$ cat src/rtl/alu_ctrl_pkg.sv
// Shared widths, FSM state encoding and command record for the ALU issue controller.
package alu_ctrl_pkg;
   localparam int DATA_W  = 8;
   localparam int FSEL_W  = 4;
   localparam int REG_NUM = 8;
   localparam int REG_AW  = $clog2(REG_NUM);

   typedef enum logic [1:0] {
      IDLE  = 2'd0,
      DRIVE = 2'd1,
      RESP  = 2'd2
   } state_t;

   typedef struct packed {
      logic [FSEL_W-1:0] f;
      logic [REG_AW-1:0] ra;
      logic [REG_AW-1:0] rb;
      logic [REG_AW-1:0] rd;
      logic              wb;
   } cmd_t;
endpackage

$ cat src/rtl/alu_issue_ctrl_if.sv
// Command handshake and response bundle between the CPU control unit (master) and the ALU issue controller (slave).
interface alu_issue_ctrl_if;
   import alu_ctrl_pkg::*;

   logic              cmd_valid;
   logic              cmd_ready;
   logic [FSEL_W-1:0] cmd_f;
   logic [REG_AW-1:0] cmd_ra;
   logic [REG_AW-1:0] cmd_rb;
   logic [REG_AW-1:0] cmd_rd;
   logic              cmd_wb;
   logic              rsp_valid;
   logic [DATA_W-1:0] rsp_c;
   logic              rsp_cf;
   logic              rsp_zf;

   modport master (
      output cmd_valid, cmd_f, cmd_ra, cmd_rb, cmd_rd, cmd_wb,
      input  cmd_ready, rsp_valid, rsp_c, rsp_cf, rsp_zf
   );

   modport slave (
      input  cmd_valid, cmd_f, cmd_ra, cmd_rb, cmd_rd, cmd_wb,
      output cmd_ready, rsp_valid, rsp_c, rsp_cf, rsp_zf
   );
endinterface

$ cat src/rtl/alu_regfile.sv
// REG_NUM x DATA_W register file: three combinational read ports, one synchronous write port.
module alu_regfile
   import alu_ctrl_pkg::*;
(
   input  logic              clk,
   input  logic              rst_n,
   input  logic [REG_AW-1:0] ra_addr,
   input  logic [REG_AW-1:0] rb_addr,
   input  logic [REG_AW-1:0] dbg_addr,
   output logic [DATA_W-1:0] ra_data,
   output logic [DATA_W-1:0] rb_data,
   output logic [DATA_W-1:0] dbg_data,
   input  logic              we,
   input  logic [REG_AW-1:0] waddr,
   input  logic [DATA_W-1:0] wdata
);
   logic [DATA_W-1:0] mem_q [REG_NUM];
   logic [DATA_W-1:0] mem_d [REG_NUM];

   always_comb begin
      mem_d = mem_q;
      if (we) mem_d[waddr] = wdata;
   end

   always_ff @(posedge clk) begin
      if (!rst_n) begin
         for (int i = 0; i < REG_NUM; i++) mem_q[i] <= '0;
      end else begin
         mem_q <= mem_d;
      end
   end

   assign ra_data  = mem_q[ra_addr];
   assign rb_data  = mem_q[rb_addr];
   assign dbg_data = mem_q[dbg_addr];
endmodule

$ cat src/rtl/alu_issue_ctrl.sv
// Execute-stage initiator for the combinational ALU: operand fetch, settle wait, result capture and write-back.
// Optional completed-op counter enabled by defining ALU_OPCNT_EN.
module alu_issue_ctrl
   import alu_ctrl_pkg::*;
#(
   parameter int SETTLE_CYC = 1
) (
   input  logic              clk,
   input  logic              rst_n,
   alu_issue_ctrl_if.slave   cmd_if,
   input  logic              ld_valid,
   input  logic [REG_AW-1:0] ld_addr,
   input  logic [DATA_W-1:0] ld_data,
   output logic [DATA_W-1:0] alu_a,
   output logic [DATA_W-1:0] alu_b,
   output logic [FSEL_W-1:0] alu_f,
   input  logic [DATA_W-1:0] alu_c,
   input  logic              alu_cf,
   input  logic              alu_zf,
   output logic              cf_q,
   output logic              zf_q,
   input  logic [REG_AW-1:0] dbg_addr,
   output logic [DATA_W-1:0] dbg_data,
   output logic [15:0]       op_count
);
   localparam int CNT_W = (SETTLE_CYC > 1) ? $clog2(SETTLE_CYC) : 1;

   state_t            state_q, state_d;
   logic [CNT_W-1:0]  cnt_q, cnt_d;
   logic [REG_AW-1:0] rd_q, rd_d;
   logic              wb_q, wb_d;
   logic [DATA_W-1:0] alu_a_q, alu_a_d, alu_b_q, alu_b_d;
   logic [FSEL_W-1:0] alu_f_q, alu_f_d;
   logic [DATA_W-1:0] rsp_c_q, rsp_c_d;
   logic              rsp_cf_q, rsp_cf_d, rsp_zf_q, rsp_zf_d;
   logic              cf_d, zf_d;
   logic              capture;
   logic              rf_we;
   logic [REG_AW-1:0] rf_waddr;
   logic [DATA_W-1:0] rf_wdata;
   logic [DATA_W-1:0] ra_data, rb_data;
   cmd_t              cmd_in;

   assign cmd_in = '{f: cmd_if.cmd_f, ra: cmd_if.cmd_ra, rb: cmd_if.cmd_rb,
                     rd: cmd_if.cmd_rd, wb: cmd_if.cmd_wb};

   alu_regfile u_regfile (
      .clk      (clk),
      .rst_n    (rst_n),
      .ra_addr  (cmd_in.ra),
      .rb_addr  (cmd_in.rb),
      .dbg_addr (dbg_addr),
      .ra_data  (ra_data),
      .rb_data  (rb_data),
      .dbg_data (dbg_data),
      .we       (rf_we),
      .waddr    (rf_waddr),
      .wdata    (rf_wdata)
   );

   // Preload only happens in IDLE and write-back only in DRIVE, so the write port never sees both.
   always_comb begin
      state_d  = state_q;
      cnt_d    = cnt_q;
      rd_d     = rd_q;
      wb_d     = wb_q;
      alu_a_d  = alu_a_q;
      alu_b_d  = alu_b_q;
      alu_f_d  = alu_f_q;
      rsp_c_d  = rsp_c_q;
      rsp_cf_d = rsp_cf_q;
      rsp_zf_d = rsp_zf_q;
      cf_d     = cf_q;
      zf_d     = zf_q;
      capture  = 1'b0;
      rf_we    = 1'b0;
      rf_waddr = ld_addr;
      rf_wdata = ld_data;
      unique case (state_q)
         IDLE: begin
            rf_we = ld_valid;
            if (cmd_if.cmd_valid) begin
               alu_a_d = ra_data;
               alu_b_d = rb_data;
               alu_f_d = cmd_in.f;
               rd_d    = cmd_in.rd;
               wb_d    = cmd_in.wb;
               cnt_d   = CNT_W'(SETTLE_CYC - 1);
               state_d = DRIVE;
            end
         end
         DRIVE: begin
            if (cnt_q == '0) begin
               capture  = 1'b1;
               rsp_c_d  = alu_c;
               rsp_cf_d = alu_cf;
               rsp_zf_d = alu_zf;
               cf_d     = alu_cf;
               zf_d     = alu_zf;
               rf_we    = wb_q;
               rf_waddr = rd_q;
               rf_wdata = alu_c;
               state_d  = RESP;
            end else begin
               cnt_d = cnt_q - 1'b1;
            end
         end
         RESP:    state_d = IDLE;
         default: state_d = IDLE;
      endcase
   end

   always_ff @(posedge clk) begin
      if (!rst_n) begin
         state_q  <= IDLE;
         cnt_q    <= '0;
         rd_q     <= '0;
         wb_q     <= 1'b0;
         alu_a_q  <= '0;
         alu_b_q  <= '0;
         alu_f_q  <= '0;
         rsp_c_q  <= '0;
         rsp_cf_q <= 1'b0;
         rsp_zf_q <= 1'b0;
         cf_q     <= 1'b0;
         zf_q     <= 1'b0;
      end else begin
         state_q  <= state_d;
         cnt_q    <= cnt_d;
         rd_q     <= rd_d;
         wb_q     <= wb_d;
         alu_a_q  <= alu_a_d;
         alu_b_q  <= alu_b_d;
         alu_f_q  <= alu_f_d;
         rsp_c_q  <= rsp_c_d;
         rsp_cf_q <= rsp_cf_d;
         rsp_zf_q <= rsp_zf_d;
         cf_q     <= cf_d;
         zf_q     <= zf_d;
      end
   end

`ifdef ALU_OPCNT_EN
   logic [15:0] op_count_q, op_count_d;

   always_comb begin
      op_count_d = op_count_q;
      if (capture && op_count_q != 16'hFFFF) op_count_d = op_count_q + 16'd1;
   end

   always_ff @(posedge clk) begin
      if (!rst_n) op_count_q <= '0;
      else        op_count_q <= op_count_d;
   end

   assign op_count = op_count_q;
`else
   assign op_count = '0;
`endif

   assign cmd_if.cmd_ready = (state_q == IDLE);
   assign cmd_if.rsp_valid = (state_q == RESP);
   assign cmd_if.rsp_c     = rsp_c_q;
   assign cmd_if.rsp_cf    = rsp_cf_q;
   assign cmd_if.rsp_zf    = rsp_zf_q;
   assign alu_a            = alu_a_q;
   assign alu_b            = alu_b_q;
   assign alu_f            = alu_f_q;
endmodule

$ cat src/flat_wrapper.sv
// flat-port wrapper written by rule: the top's interface ports become plain ports
module alu_issue_ctrl_flat import alu_ctrl_pkg::*;
#(
   parameter int SETTLE_CYC = 1
)
  (clk, rst_n, ld_valid, ld_addr, ld_data, alu_a, alu_b, alu_f, alu_c, alu_cf, alu_zf, cf_q, zf_q, dbg_addr, dbg_data, op_count, cmd_if_cmd_valid, cmd_if_cmd_f, cmd_if_cmd_ra, cmd_if_cmd_rb, cmd_if_cmd_rd, cmd_if_cmd_wb, cmd_if_cmd_ready, cmd_if_rsp_valid, cmd_if_rsp_c, cmd_if_rsp_cf, cmd_if_rsp_zf);
  alu_issue_ctrl_if cmd_if_i ();
  input  logic clk;
  input  logic rst_n;
  input  logic ld_valid;
  input  logic [REG_AW-1:0] ld_addr;
  input  logic [DATA_W-1:0] ld_data;
  output logic [DATA_W-1:0] alu_a;
  output logic [DATA_W-1:0] alu_b;
  output logic [FSEL_W-1:0] alu_f;
  input  logic [DATA_W-1:0] alu_c;
  input  logic alu_cf;
  input  logic alu_zf;
  output logic cf_q;
  output logic zf_q;
  input  logic [REG_AW-1:0] dbg_addr;
  output logic [DATA_W-1:0] dbg_data;
  output logic [15:0] op_count;
  input wire logic [$bits(cmd_if_i.cmd_valid)-1:0] cmd_if_cmd_valid;
  input wire logic [$bits(cmd_if_i.cmd_f)-1:0] cmd_if_cmd_f;
  input wire logic [$bits(cmd_if_i.cmd_ra)-1:0] cmd_if_cmd_ra;
  input wire logic [$bits(cmd_if_i.cmd_rb)-1:0] cmd_if_cmd_rb;
  input wire logic [$bits(cmd_if_i.cmd_rd)-1:0] cmd_if_cmd_rd;
  input wire logic [$bits(cmd_if_i.cmd_wb)-1:0] cmd_if_cmd_wb;
  output wire logic [$bits(cmd_if_i.cmd_ready)-1:0] cmd_if_cmd_ready;
  output wire logic [$bits(cmd_if_i.rsp_valid)-1:0] cmd_if_rsp_valid;
  output wire logic [$bits(cmd_if_i.rsp_c)-1:0] cmd_if_rsp_c;
  output wire logic [$bits(cmd_if_i.rsp_cf)-1:0] cmd_if_rsp_cf;
  output wire logic [$bits(cmd_if_i.rsp_zf)-1:0] cmd_if_rsp_zf;
  assign cmd_if_i.cmd_valid = cmd_if_cmd_valid;
  assign cmd_if_i.cmd_f = cmd_if_cmd_f;
  assign cmd_if_i.cmd_ra = cmd_if_cmd_ra;
  assign cmd_if_i.cmd_rb = cmd_if_cmd_rb;
  assign cmd_if_i.cmd_rd = cmd_if_cmd_rd;
  assign cmd_if_i.cmd_wb = cmd_if_cmd_wb;
  assign cmd_if_cmd_ready = cmd_if_i.cmd_ready;
  assign cmd_if_rsp_valid = cmd_if_i.rsp_valid;
  assign cmd_if_rsp_c = cmd_if_i.rsp_c;
  assign cmd_if_rsp_cf = cmd_if_i.rsp_cf;
  assign cmd_if_rsp_zf = cmd_if_i.rsp_zf;
  alu_issue_ctrl #(.SETTLE_CYC(SETTLE_CYC)) u_core (.clk(clk), .rst_n(rst_n), .cmd_if(cmd_if_i), .ld_valid(ld_valid), .ld_addr(ld_addr), .ld_data(ld_data), .alu_a(alu_a), .alu_b(alu_b), .alu_f(alu_f), .alu_c(alu_c), .alu_cf(alu_cf), .alu_zf(alu_zf), .cf_q(cf_q), .zf_q(zf_q), .dbg_addr(dbg_addr), .dbg_data(dbg_data), .op_count(op_count));
endmodule
$ cat config.mk
export PLATFORM = ihp-sg13g2
export DESIGN_NAME = alu_issue_ctrl_flat
export DESIGN_NICKNAME = d
export VERILOG_FILES = /design/src/rtl/alu_ctrl_pkg.sv /design/src/rtl/alu_issue_ctrl_if.sv /design/src/rtl/alu_regfile.sv /design/src/rtl/alu_issue_ctrl.sv /design/src/flat_wrapper.sv
export SDC_FILE = /design/constraint.sdc
export NUM_CORES = 1
export LEC_CHECK = 0
export BUFFER_PORTS_ARGS = -buffer_cell sg13g2_buf_2
export CORE_ASPECT_RATIO = 1.4
export CORE_MARGIN = 35
export CORE_UTILIZATION = 53
export CTS_CLUSTER_DIAMETER = 40
export DETAILED_ROUTE_END_ITERATION = 10
export GPL_ROUTABILITY_DRIVEN = 0
export PLACE_DENSITY = 0.79
export SETUP_SLACK_MARGIN = 0.5
export SLEW_MARGIN = 10
export SYNTH_ARGS = -nofsm -noshare
export SYNTH_HDL_FRONTEND = slang
export SYNTH_SLANG_ARGS = --single-unit
$ cat constraint.sdc
create_clock -name clk -period 1.2 [get_ports clk]
set_clock_uncertainty 0.1 [all_clocks]
set_input_delay 0.06 -clock clk [delete_from_list [all_inputs] [get_ports clk]]
set_output_delay 0.06 -clock clk [all_outputs]
set_load 0.005 [all_outputs]
# [Word level (Yosys, flattened, before mapping)]
# Cells that the tools add are included.
[word_totals] input_bits=42 ff_bits=101 output_inout_bits=58
[classes] bitwise_logic=5 n_reduce_logical=7 n_lt_le_gt_ge=5 mux=24 add_sub_neg=1 eq_ne=4
[op_table] op="$bmux 8 s3" n=3
[op_table] op="$mux 8" n=9
[op_table] op="$bwmux 64" n=1
[op_table] op="$demux 8 s3" n=1
[op_table] op="$ge 4x4->1 const B" n=4
[op_table] op="$not 3->4" n=4
[op_table] op="$reduce_and 2->1" n=4
[op_table] op="$mux 3" n=2
[op_table] op="$lt 4x1->1 const B" n=1
[op_table] op="$mux 2" n=2
[op_table] op="$ne 2x2->1 const B" n=2
[op_table] op="$pmux 1 s2" n=2
[op_table] op="$pmux 2 s2" n=1
[op_table] op="$mux 1" n=3
[op_table] op="$eq 2x1->1 const B" n=1
[op_table] op="$eq 2x2->1 const B" n=1
[op_table] op="$logic_not 2->1" n=1
[op_table] op="$reduce_bool 2->1" n=1
[op_table] op="$logic_and 1x1->1" n=1
[op_table] op="$not 1->1" n=1
[op_table] op="$sub 1x1->1 const B" n=1

# [Depth between registers and ports, before layout]
# Gate-level depths: netlist of the first run.
[depth] word_depth=8 mapped_depth=8 mapped_depth_nobuf=4

# [Modules after synthesis]
# A second synthesis of the first run with hierarchy kept.
[hier_totals] cells_unflattened=588 area_unflattened_um2=11681.1
[modules_own_cells] mod="alu_regfile" cells_each=402 area_per_inst_um2=8380.7 instances=1
[modules_own_cells] mod="alu_issue_ctrl" cells_each=186 area_per_inst_um2=3300.4 instances=1

# [Least setup slack after synthesis of the first run]
# OpenSTA, ideal clock, no wires.
[synth_path] path_kind="register to register" from="register u_core.state_q[1]" to="register u_core.u_regfile.mem_q[16] in the netlist's numbering" required_time_ns=0.978 slack_ns=0.067 path_stages_with_launch=8 arrival_ns=0.911 setup_time_ns=0.122 path_buffers=3 cell_sequence="dfrbpq_1 buf_8 nand2b_1 buf_4 mux2_1 nand2_1 buf_2 mux2_1"
[synth_between] elab_chain_len=8 elab_cells_between_ends=12 classes_between="order compare (2); eq/ne (1); mux (6); bitwise (1); reduce/logical (2)"
[synth_rtl] item="from (decl)" line="alu_issue_ctrl.sv:28" text="state_t state_q, state_d;"
[synth_rtl] item="from (signal assigned)" line="alu_issue_ctrl.sv:128" text="state_q <= state_d;"
[synth_rtl] item="$eq 2x1->1" line="alu_issue_ctrl.sv:79" text="unique case (state_q)"
[synth_rtl] item="$mux 3" line="alu_issue_ctrl.sv:79"
[synth_rtl] item="$not 3->4 (not written as such)" line="alu_regfile.sv:22" text="if (we) mem_d[waddr] = wdata;"
[synth_rtl] item="$ge 4x4->1 (not written as such) / $lt 4x1->1 (equally long branches)" line="alu_regfile.sv:22"
[synth_rtl] item="$logic_and 1x1->1 (not written as such)" line="alu_regfile.sv:22"
[synth_rtl] item="$mux 8 (not written as such)" line="alu_regfile.sv:22"
[synth_rtl] item="$demux 8 s3" line="alu_regfile.sv:22"
[synth_rtl] item="$bwmux 64" line="alu_regfile.sv:22"
[synth_rtl] item="to (signal assigned)" line="alu_regfile.sv:29" text="mem_q <= mem_d;"
[synth_rtl] item="to (decl)" line="alu_regfile.sv:17" text="logic [DATA_W-1:0] mem_q [REG_NUM];"
# Parallel ways exist; a longest one is shown, timed or not.
# A chain may end at the register's enable or synchronous reset.

# [Worst setup path in the final report of the first run]
[layout_path] from="register u_core.state_q[0]" to="register u_core.alu_a_q[0], in the netlist u_core.alu_a[0]"
[layout_between] elab_chain_len=2
[layout_rtl] item="$logic_not 2->1" line="alu_issue_ctrl.sv:79"
[layout_rtl] item="$reduce_and 2->1 (no source line)"
[layout_rtl] item="to (signal assigned)" line="alu_issue_ctrl.sv:132" text="alu_a_q <= alu_a_d;"
[layout_rtl] item="to (decl)" line="alu_issue_ctrl.sv:32" text="logic [DATA_W-1:0] alu_a_q, alu_a_d, alu_b_q, alu_b_d;"
# Every way passes these cells.

==> results of run 1 <==
-- sequential cells by signal, summed over array words and instances (netlist names) --
register,count
u_core.u_regfile.mem_q,64
u_core.cf_q,1
u_core.wb_q,1
u_core.state_q,2
u_core.alu_f,4
u_core.alu_b,8
u_core.alu_a,8
u_core.zf_q,1
u_core.rd_q,3
u_core.cmd_if.rsp_c,8
-- logic make-up after synthesis --
logic type | Yosys count
AOI/OAI and AO/OA | 43
and+or+nand+nor | 308
other | 2
DFF | 100
muxes | 126
buffers and inverters | 75
-- cells in the final DEF (no fill, tap or decap) --
cell type / n
a21oi_1: 3
a21oi_2: 7
and2_1: 77
and2_2: 8
and3_2: 1
buf_1: 151
buf_16: 19
buf_2: 75
buf_4: 4
buf_8: 44
dfrbpq_1: 21
dfrbpq_2: 79
dlygate4sd3_1: 20
inv_1: 13
mux2_1: 107
mux2_2: 3
mux4_1: 16
nand2_1: 66
nand2_2: 12
nand2b_1: 50
nand3_1: 73
nand3b_1: 6
nor2_1: 4
nor2_2: 2
nor2b_1: 8
nor2b_2: 1
o21ai_1: 33
tiehi: 100
tielo: 16
-- area by class of cell --
type	count	share of cell area, %
multi-input cells	477	36.6
flip-flops and latches	100	31.9
repair buffers	296	21.0
tie cells	116	5.33
clock buffers	17	4.75
clock inverters	12	0.414
inverters	1	0.0345
-- cells in the mapped netlist, types with 9 or more instances --
cell type,count,share of area [%]
mux2_1,110,18
dfrbpq_1,100,43
and2_1,85,6.8
nand2_1,77,4.9
nand3_1,73,5.8
nand2b_1,50,4.0
buf_1,39,2.5
o21ai_1,33,2.6
buf_4,18,2.3
mux4_1,16,5.4
buf_2,14,1.1
a21oi_1,9,0.72
nor2b_1,9,0.72
-- power by group --
| group | switching, mW | internal, mW |
|---|---|---|
| Clock | 1.04 | 2.03 |
| Combinational | 0.483 | 0.596 |
| Sequential | 0.0524 | 4.69 |
| Total | 1.57 | 7.31 |
-- layer usage --
layer | track usage (%) | wire, µm
Metal3 | 13.0 | 13000
Metal4 | 0.503 | 2330
Metal5 | 0 | 15
Metal2 | 21.9 | 15400
-- path summary, 6_finish.rpt --
| path | endpoint | slack (ps) |
|---|---|---|
| setup / recovery | u_core.alu_a[0] | -20 |
| setup reg to reg | u_core.alu_a[0] | -20 |
| hold reg to reg | u_core.rd_q[0] | 210 |
| hold / removal | u_core.cmd_if.rsp_c[5] | 30 |
-- repair_timing --
action | 4_1_cts | 5_1_grt
gates resized for setup | 129 | 35
setup endpoints to repair | 142 | 142
setup buffers | 97 | 20
hold buffers | 20 | 0
pin swaps | 39 | 8
endpoints found under the hold margin | 19 | 0
-- critical path: cells and delay by family, from the launching register on --
kind	cells	cell delay [ps]
AO/OA/AOI/OAI	1	100
buffers and inverters	3	270
flip-flops	1	190
AND/OR/NAND/NOR	3	440
==> reports/metrics.yaml, run 1 <==
post-dp-hpwl_um: 21100
dp.cells: 853
ant_nets: 0
worstSetupPathType: "flop to flop"
place_area_um2: 13000
fin_tns_setup_ps: -60.6
regArea_um2: 5040
worstHoldStart: "rst_n"
htreeDepth: 4
min_period_ps: 1220
synth.avg_cell_area_um2: 17.3
finalNonFillerCells: 1019
track_usage_pct: 8.62
crit_arrival_ps: 1290
rr_worst_depth: 7
synthSimpleGateAreaFrac_pct: 23.6
setup_violations: 6
hold_ws_ps: 25.9
worstPathRequired_ps: 1270
crit_fanout: 7
synth_area_um2: 11300
rr_startpoint: "u_core.state_q[0]"
via_count: 6038
slew_violations: 0
dieWidth_um: 194
yosysSeqAreaShare_pct: 43.2
synth_cells: 654
chipHeight_um: 243
stdcell_area_um2: 15800
core.rowCount: 45
coreArea_um2: 21000
synth_xor_area_share_pct: 0
initial_core_util_pct: 54.0
nFillCells: 839
path_cells: "buf_8 > buf_8 > nor2_2 > and3_2 > buf_8 > nand3_1 > o21ai_1"
hp-class: "input pin to flop"
wl_um: 30700
firstDrtPassIters: 5
p_leak_nw: 472
crit_slowest_cell: "and3_2"
outcome: "complete, but fails checks"
tightest_slew_ps: 332
whs_path_depth: 3
clkSlewWorstSetupHoldPaths_ps: 30
clkLatencyLatePin_ps: 300
ys_ff_latch: 100
grt_overflow: 0
grt_pass1_wl_um: 44400
grt_max_degree: 17
post_drt_via_cell_ratio: 5.93
grt_pass1_vias: 5811
cp_common_cell: "buf_8"
post-route-util_pct: 75.3
cts_buffers: 17
max_freq_mhz: 819
antenna_found_initial: 0
max-cap-violations: 0
violations: "fanout limit, setup timing"
crit_path_start: "u_core.state_q[0]"
ys.flop_type: "dfrbpq_1"
yosysUniqueCellTypes: 22
drc: 0
clockRootBuffer: "buf_8"
layout-drive-gt1-share_pct: 25.0
fin_nets: 1051
portBuffers: 83
wire_per_inst_um: 30.1
vdd_drop_max_uv: 9420
drv_fanout: 1
dieArea_um2: 47000
synth_comb_area_leader: "simple AND/OR/NAND/NOR gates"
synthMuxAreaShare_pct: 23.0
drt_iter0_markers: 494
cts_buffer_depth: 2
p_per_area_nw_per_um2: 563
dpl_worst_slack_ps: -63.3
ios: 100
hold_violations: 0
startpoint_type: "flop"
n_antenna_cell: 0
cts_sinks: 100
relSlewSlack_pct: 86.8
worstSetupEndpointType: "flop"
cts_tree: "done"
synth-compound-area-share_pct: 3.49
multi_input_area_um2: 5780
setup_ws_ps: -21.0
tap_cells: 0
syn2layout_area_growth_pct: 39.3
fin_crit_sh_pct: 102
critPathMaxStageDelay_ps: 260
grt_setup_unrepaired: "true"
yosys_warnings: 1
power_mw: 8.89
Power figures use the tool's default switching activity.
==> run 2: changes to the inputs <==
--- a/config.mk
+++ b/config.mk
@@ -5,6 +5,7 @@
 export SDC_FILE = /design/constraint.sdc
 export NUM_CORES = 1
 export LEC_CHECK = 0
+export ABC_AREA = 1
 export BUFFER_PORTS_ARGS = -buffer_cell sg13g2_buf_2
 export CORE_ASPECT_RATIO = 1.4
 export CORE_MARGIN = 35
@@ -12,7 +13,7 @@
 export CTS_CLUSTER_DIAMETER = 40
 export DETAILED_ROUTE_END_ITERATION = 10
 export GPL_ROUTABILITY_DRIVEN = 0
-export PLACE_DENSITY = 0.79
+export PLACE_DENSITY = 0.78
 export SETUP_SLACK_MARGIN = 0.5
 export SLEW_MARGIN = 10
 export SYNTH_ARGS = -nofsm -noshare
==> run 2 against run 1 <==
Cell area increased by 8.1%. Non-clock buffer count increased by 25. The run ends with hold timing, fanout limit, setup timing unresolved. Setup slack got worse by 210 ps.
==> reports/metrics.yaml, run 2 <==
outcome: "complete, but fails checks"
violations: "hold timing, fanout limit, setup timing"
drv_fanout: 1
setup_ws_ps: -229
route.metal3.wl_um: 13800
clkSlewWorstSetupHoldPaths_ps: 30
max_freq_mhz: 700
ys_ff_latch: 100
htreeDepth: 4
worstPathRequired_ps: 1280
stdcell_area_um2: 17100
synth_area_um2: 12100
cts_tree: "done"
cts_sinks: 100
ios: 100
crit_slowest_cell: "o21ai_1"
worstSetupEndpointType: "flop"
wl_um: 34300
top_register: "u_core.u_regfile.mem_q"
final_common_cell: "nand2_1"
multi_input_area_um2: 6350
dp.cells: 1235
via_count: 7631
grt_pass1_wl_um: 48700
finalNonFillerCells: 1367
fin_nets: 1396
chipHeight_um: 249
synth.avg_cell_area_um2: 12.2
grt_max_degree: 17
critPathMaxStageDelay_ps: 210
layout-drive-gt1-share_pct: 26.8
yosys-top-cells-count: "220 x nand2_1, 157 x nor2_1, 152 x nand3_1"
post-dp-hpwl_um: 24000
setup_violations: 64
tap_cells: 0
p_per_area_nw_per_um2: 559
min_period_ps: 1430
syn2layout_area_growth_pct: 41.3
relSlewSlack_pct: 90.9
synth-compound-area-share_pct: 10.1
synth_xor_area_share_pct: 0
max-cap-violations: 0
initial_core_util_pct: 54.6
portBuffers: 83
wire_per_inst_um: 25.1
n_antenna_cell: 0
hp-class: "input pin to flop"
post_drt_via_cell_ratio: 5.58
dieWidth_um: 198
ctsHoldBuffers: 11
p_leak_nw: 455
yosysSeqAreaShare_pct: 40.5
wl_metal2_um: 17500
synthMuxAreaShare_pct: 0
startpoint_type: "flop"
hold_ws_ps: -101
tightest_slew_ps: 228
dieArea_um2: 49100
hold_violations: 10
post-route-util_pct: 77.2
clkLatencyLatePin_ps: 300
track_usage_pct: 8.63
nFillCells: 950
clockRootBuffer: "buf_8"
antenna_found_initial: 0
synth_most_common_cell: "nand2_1"
mostFrequentLayoutCells: "202 x nand2_1, 157 x buf_1, 152 x nand3_1, 100 x tiehi, 97 x buf_2"
cts_buffer_depth: 2
synth_cells: 988
yosysUniqueCellTypes: 22
yosys.area.top_type: "dfrbpq_1"
crit_fanout: 8
worstSetupPathType: "flop to flop"
place_area_um2: 14400
vdd_drop_max_uv: 7920
route.metal4.wl_um: 3030
grt_pass1_vias: 7221
firstDrtPassIters: 4
grt_setup_unrepaired: "true"
netlist.area_leader.share_pct: 40.5
regArea_um2: 4950
yosys-top-cells-area: "dfrbpq_1 41%, nand2_1 13%, nand3_1 11%"
yosys_warnings: 1
synthSimpleGateAreaFrac_pct: 39.0
core.rowCount: 46
ant_nets: 0
crit_arrival_ps: 1510
synth_comb_area_leader: "simple AND/OR/NAND/NOR gates"
ys.flop_type: "dfrbpq_1"
path_cells: "inv_4 > nand2_2 > o21ai_1 > nand2_2 > buf_2 > inv_4 > buf_8 > nand3_1 > nand2_1 > nor2_1"
grt_overflow: 0
drt_iter0_markers: 551
fin_crit_sh_pct: 119
slew_violations: 0
fin_tns_setup_ps: -8690
power_mw: 9.54
coreArea_um2: 22100
largest_reg_flops: 64
cts_buffers: 17
drc: 0
-- run 2: repair_timing --
| item | 4_1_cts | 5_1_grt |
|---|---|---|
| pin swaps | 40 | 48 |
| setup endpoints to repair | 142 | 142 |
| resized for setup | 129 | 92 |
| setup buffers | 63 | 26 |
| endpoints found under the hold margin | 21 | 11 |
-- run 2: logic make-up after synthesis --
| logic type | Yosys count |
|---|---|
| flops | 100 |
| simple gates | 588 |
| other cells | 2 |
| compound gates | 130 |
| buf+inv | 168 |
-- run 2: final cells by class --
| cell class | instances | area share [%] |
|---|---|---|
| flip-flops and latches | 100 | 29.0 |
| inverters | 80 | 3.28 |
| repair buffers | 321 | 20.6 |
| tie cells | 116 | 4.93 |
| clock inverters | 12 | 0.383 |
| clock buffers | 20 | 4.52 |
| multi-input cells | 718 | 37.2 |
-- run 2: worst max-delay path, delay by kind of cell, from the launching register on --
family / cells / cell delay, ps
AO/OA/AOI/OAI: 1 / 210
AND/OR/NAND/NOR: 5 / 500
buffers and inverters: 4 / 300
flip-flops: 1 / 190
-- run 2: worst paths after layout --
kind / startpoint / endpoint / slack, ps / cells after the start
worst max-delay path: u_core.state_q[1] / u_core.u_regfile.mem_q[22] / -230 / 10
worst min-delay path: alu_c[3] / u_core.cmd_if.rsp_c[3] / -100 / 4
worst max register to register: u_core.state_q[1] / u_core.u_regfile.mem_q[22] / -230 / 10
worst min register to register: u_core.alu_f[1] / u_core.alu_f[1] / 200 / 2
-- run 2: routing by layer --
| metal | vias up | part of all wire (%) | global-route usage (%) |
|---|---|---|---|
| Metal1 | 3842 | - | - |
| Metal2 | 3386 | 51 | 22.3 |
| Metal3 | 401 | 40 | 12.8 |
| Metal4 | 2 | 8.8 | 0.479 |
| Metal5 | - | 0.012 | 0 |
-- run 2: through the flow --
step	setup slack [ps]	hold slack [ps]
6_report	-229	-101
5_1_grt	-291	-124
4_1_cts	-73.7	-127
3_5_place_dp	-81.8	169
3_3_place_gp	-40.3	163
2_1_floorplan	30.9	101
-- run 2: report_power, final --
group | internal [mW] | switching [mW]
clock network | 2.05 | 1.06
registers | 4.75 | 0.0886
logic | 0.715 | 0.864
total | 7.52 | 2.02
==> run 3: changes to the inputs <==
==> constraint.sdc (replaced) <==
create_clock -name clk -period 1.3 [get_ports clk]
set_clock_uncertainty 0.1 [all_clocks]
set_input_delay 0.065 -clock clk [delete_from_list [all_inputs] [get_ports clk]]
set_output_delay 0.065 -clock clk [all_outputs]
set_load 0.005 [all_outputs]
==> run 3 against run 2 <==
The run still ends with hold timing, fanout limit, setup timing unresolved. Setup slack improved by 160 ps. Maximum frequency rose by 4.4%. Clock power fell by 8.7%. Cell area fell by 4.0%. Critical path depth rose by 1. Register-to-register slack improved by 160 ps. Sequential power fell by 7.9%. Critical endpoint unchanged. Largest cell class unchanged. Largest power group unchanged.
==> reports/metrics.yaml, run 3 (same netlist as run 2, synthesis figures left out) <==
reg2reg_slack_ps: -70
firstDrtPassIters: 5
mostFrequentLayoutCells: "206 x nand2_1, 152 x nand3_1, 123 x buf_1, 104 x buf_2, 100 x tiehi"
tap_cells: 0
core.rowCount: 46
coreArea_um2: 22100
route.metal4.wl_um: 2130
drc: 0
route.metal3.wl_um: 13300
p_comb_share_pct: 15.1
clkLatencyLatePin_ps: 300
nFillCells: 1022
fin_crit_sh_pct: 105
clockRootBuffer: "buf_8"
drv_fanout: 1
multi_input_area_um2: 6320
ant_nets: 0
min_period_ps: 1370
worstHoldStart: "alu_c[7]"
largest_reg_flops: 64
critPathMaxStageDelay_ps: 190
crit_path_start: "u_core.state_q[1]"
chipHeight_um: 249
htreeDepth: 4
ios: 100
top_register: "u_core.u_regfile.mem_q"
setup_ws_ps: -68.8
wl_um: 30800
crit_slowest_cell: "dfrbpq_2"
relSlewSlack_pct: 89.2
clkSlewWorstSetupHoldPaths_ps: 30
violations: "hold timing, fanout limit, setup timing"
dieWidth_um: 198
vdd_drop_max_uv: 15300
tightest_slew_ps: 270
ctsHoldBuffers: 14
cts_buffers: 17
grt_overflow: 0
outcome: "complete, but fails checks"
clkPwrFrac_pct: 33.1
hp-class: "input pin to flop"
startpoint_type: "flop"
track_usage_pct: 8.18
grt_setup_unrepaired: "true"
antenna_found_initial: 0
cts_sinks: 100
syn2layout_area_growth_pct: 35.6
swShare_pct: 20.5
fin_nets: 1354
regArea_um2: 4940
critPathTopFamily: "buffers and inverters"
path_cells: "inv_4 > nand2_2 > buf_1 > o21ai_1 > buf_2 > buf_1 > nor2_2 > buf_2 > nand3_1 > nand2_1 > nor2_1"
post_drt_via_cell_ratio: 5.51
worstSetupPathType: "flop to flop"
grt_pass1_wl_um: 46400
place_area_um2: 14200
crit_arrival_ps: 1440
hold_ws_ps: -94.9
worstPathRequired_ps: 1370
crit_fanout: 8
fin_tns_setup_ps: -500
max_freq_mhz: 731
wire_per_inst_um: 23.3
power_mw: 8.62
dieArea_um2: 49100
post-dp-hpwl_um: 23400
via_count: 7300
final_common_cell: "nand2_1"
initial_core_util_pct: 54.6
wl_metal2_um: 15400
worstSetupEndpointType: "flop"
hold_violations: 8
p_per_area_nw_per_um2: 526
cts_buffer_depth: 2
drt_iter0_markers: 447
dpl_worst_slack_ps: -33.7
stdcell_area_um2: 16400
slew_violations: 0
grt_pass1_vias: 7123
power_frac_seq_pct: 51.8
n_antenna_cell: 0
rr_startpoint: "u_core.state_q[1]"
layout-drive-gt1-share_pct: 25.4
cts_tree: "done"
grt_max_degree: 17
p_int_mw: 6.85
portBuffers: 83
critPathBufInv: 5
setup_violations: 40
p_leak_nw: 477
switching_power_mw: 1.77
max-cap-violations: 0
-- run 3: worst min-delay path: stages --
cell	delay, ps
buf_2	60
nor2b_2	80
a21oi_1	40
nor2_1	30
-- run 3: area by class of cell --
class | count | area share, %
Clock buffer | 20 | 4.71
Clock inverter | 12 | 0.399
Inverter | 80 | 3.27
Multi-Input combinational cell | 718 | 38.5
Sequential cell | 100 | 30.2
Tie cell | 116 | 5.14
Timing Repair Buffer | 279 | 17.8
-- run 3: path summary, 6_finish.rpt --
kind         cells past startpoint                    endpoint
max reg2reg                     11  u_core.u_regfile.mem_q[22]
min reg2reg                      2             u_core.alu_f[1]
max                             11  u_core.u_regfile.mem_q[22]
min                              4      u_core.cmd_if.rsp_c[7]
-- run 3: repair_timing --
action,CTS,global route
endpoints found under the setup margin,110,114
hold endpoints to repair,22,9
setup buffers,37,21
pin swaps,52,32
gates cloned,0,0
resized for setup,144,36
-- run 3: power groups by stage --
stage                     sequential (mW)  combinational, mW  clock (mW)
final                                4.46               1.30        2.85
after global routing                 4.47               1.44        2.99
after CTS                            4.45               1.22        2.89
after detailed placement             4.48               1.07           0
after global placement               4.47               1.06           0
after floorplan                      4.46              0.720           0
-- run 3: through the flow --
step | util, % | cells | hold WS (ps)
global route | 74.1 | 1325 | -121
floorplan | - | 1102 | 106
CTS | 72.6 | 1304 | -132
global placement | 64.1 | 1221 | 169
detailed placement | 64.1 | 1221 | 171
finish | 74.1 | 1325 | -94.9
-- run 3: layer usage --
layer	track usage, %	up-vias	share of wire, %
Metal3	12.8	306	43
Metal1	-	3763	-
Metal2	20.5	3229	50
Metal4	0.293	2	6.9
Metal5	0	-	0.019
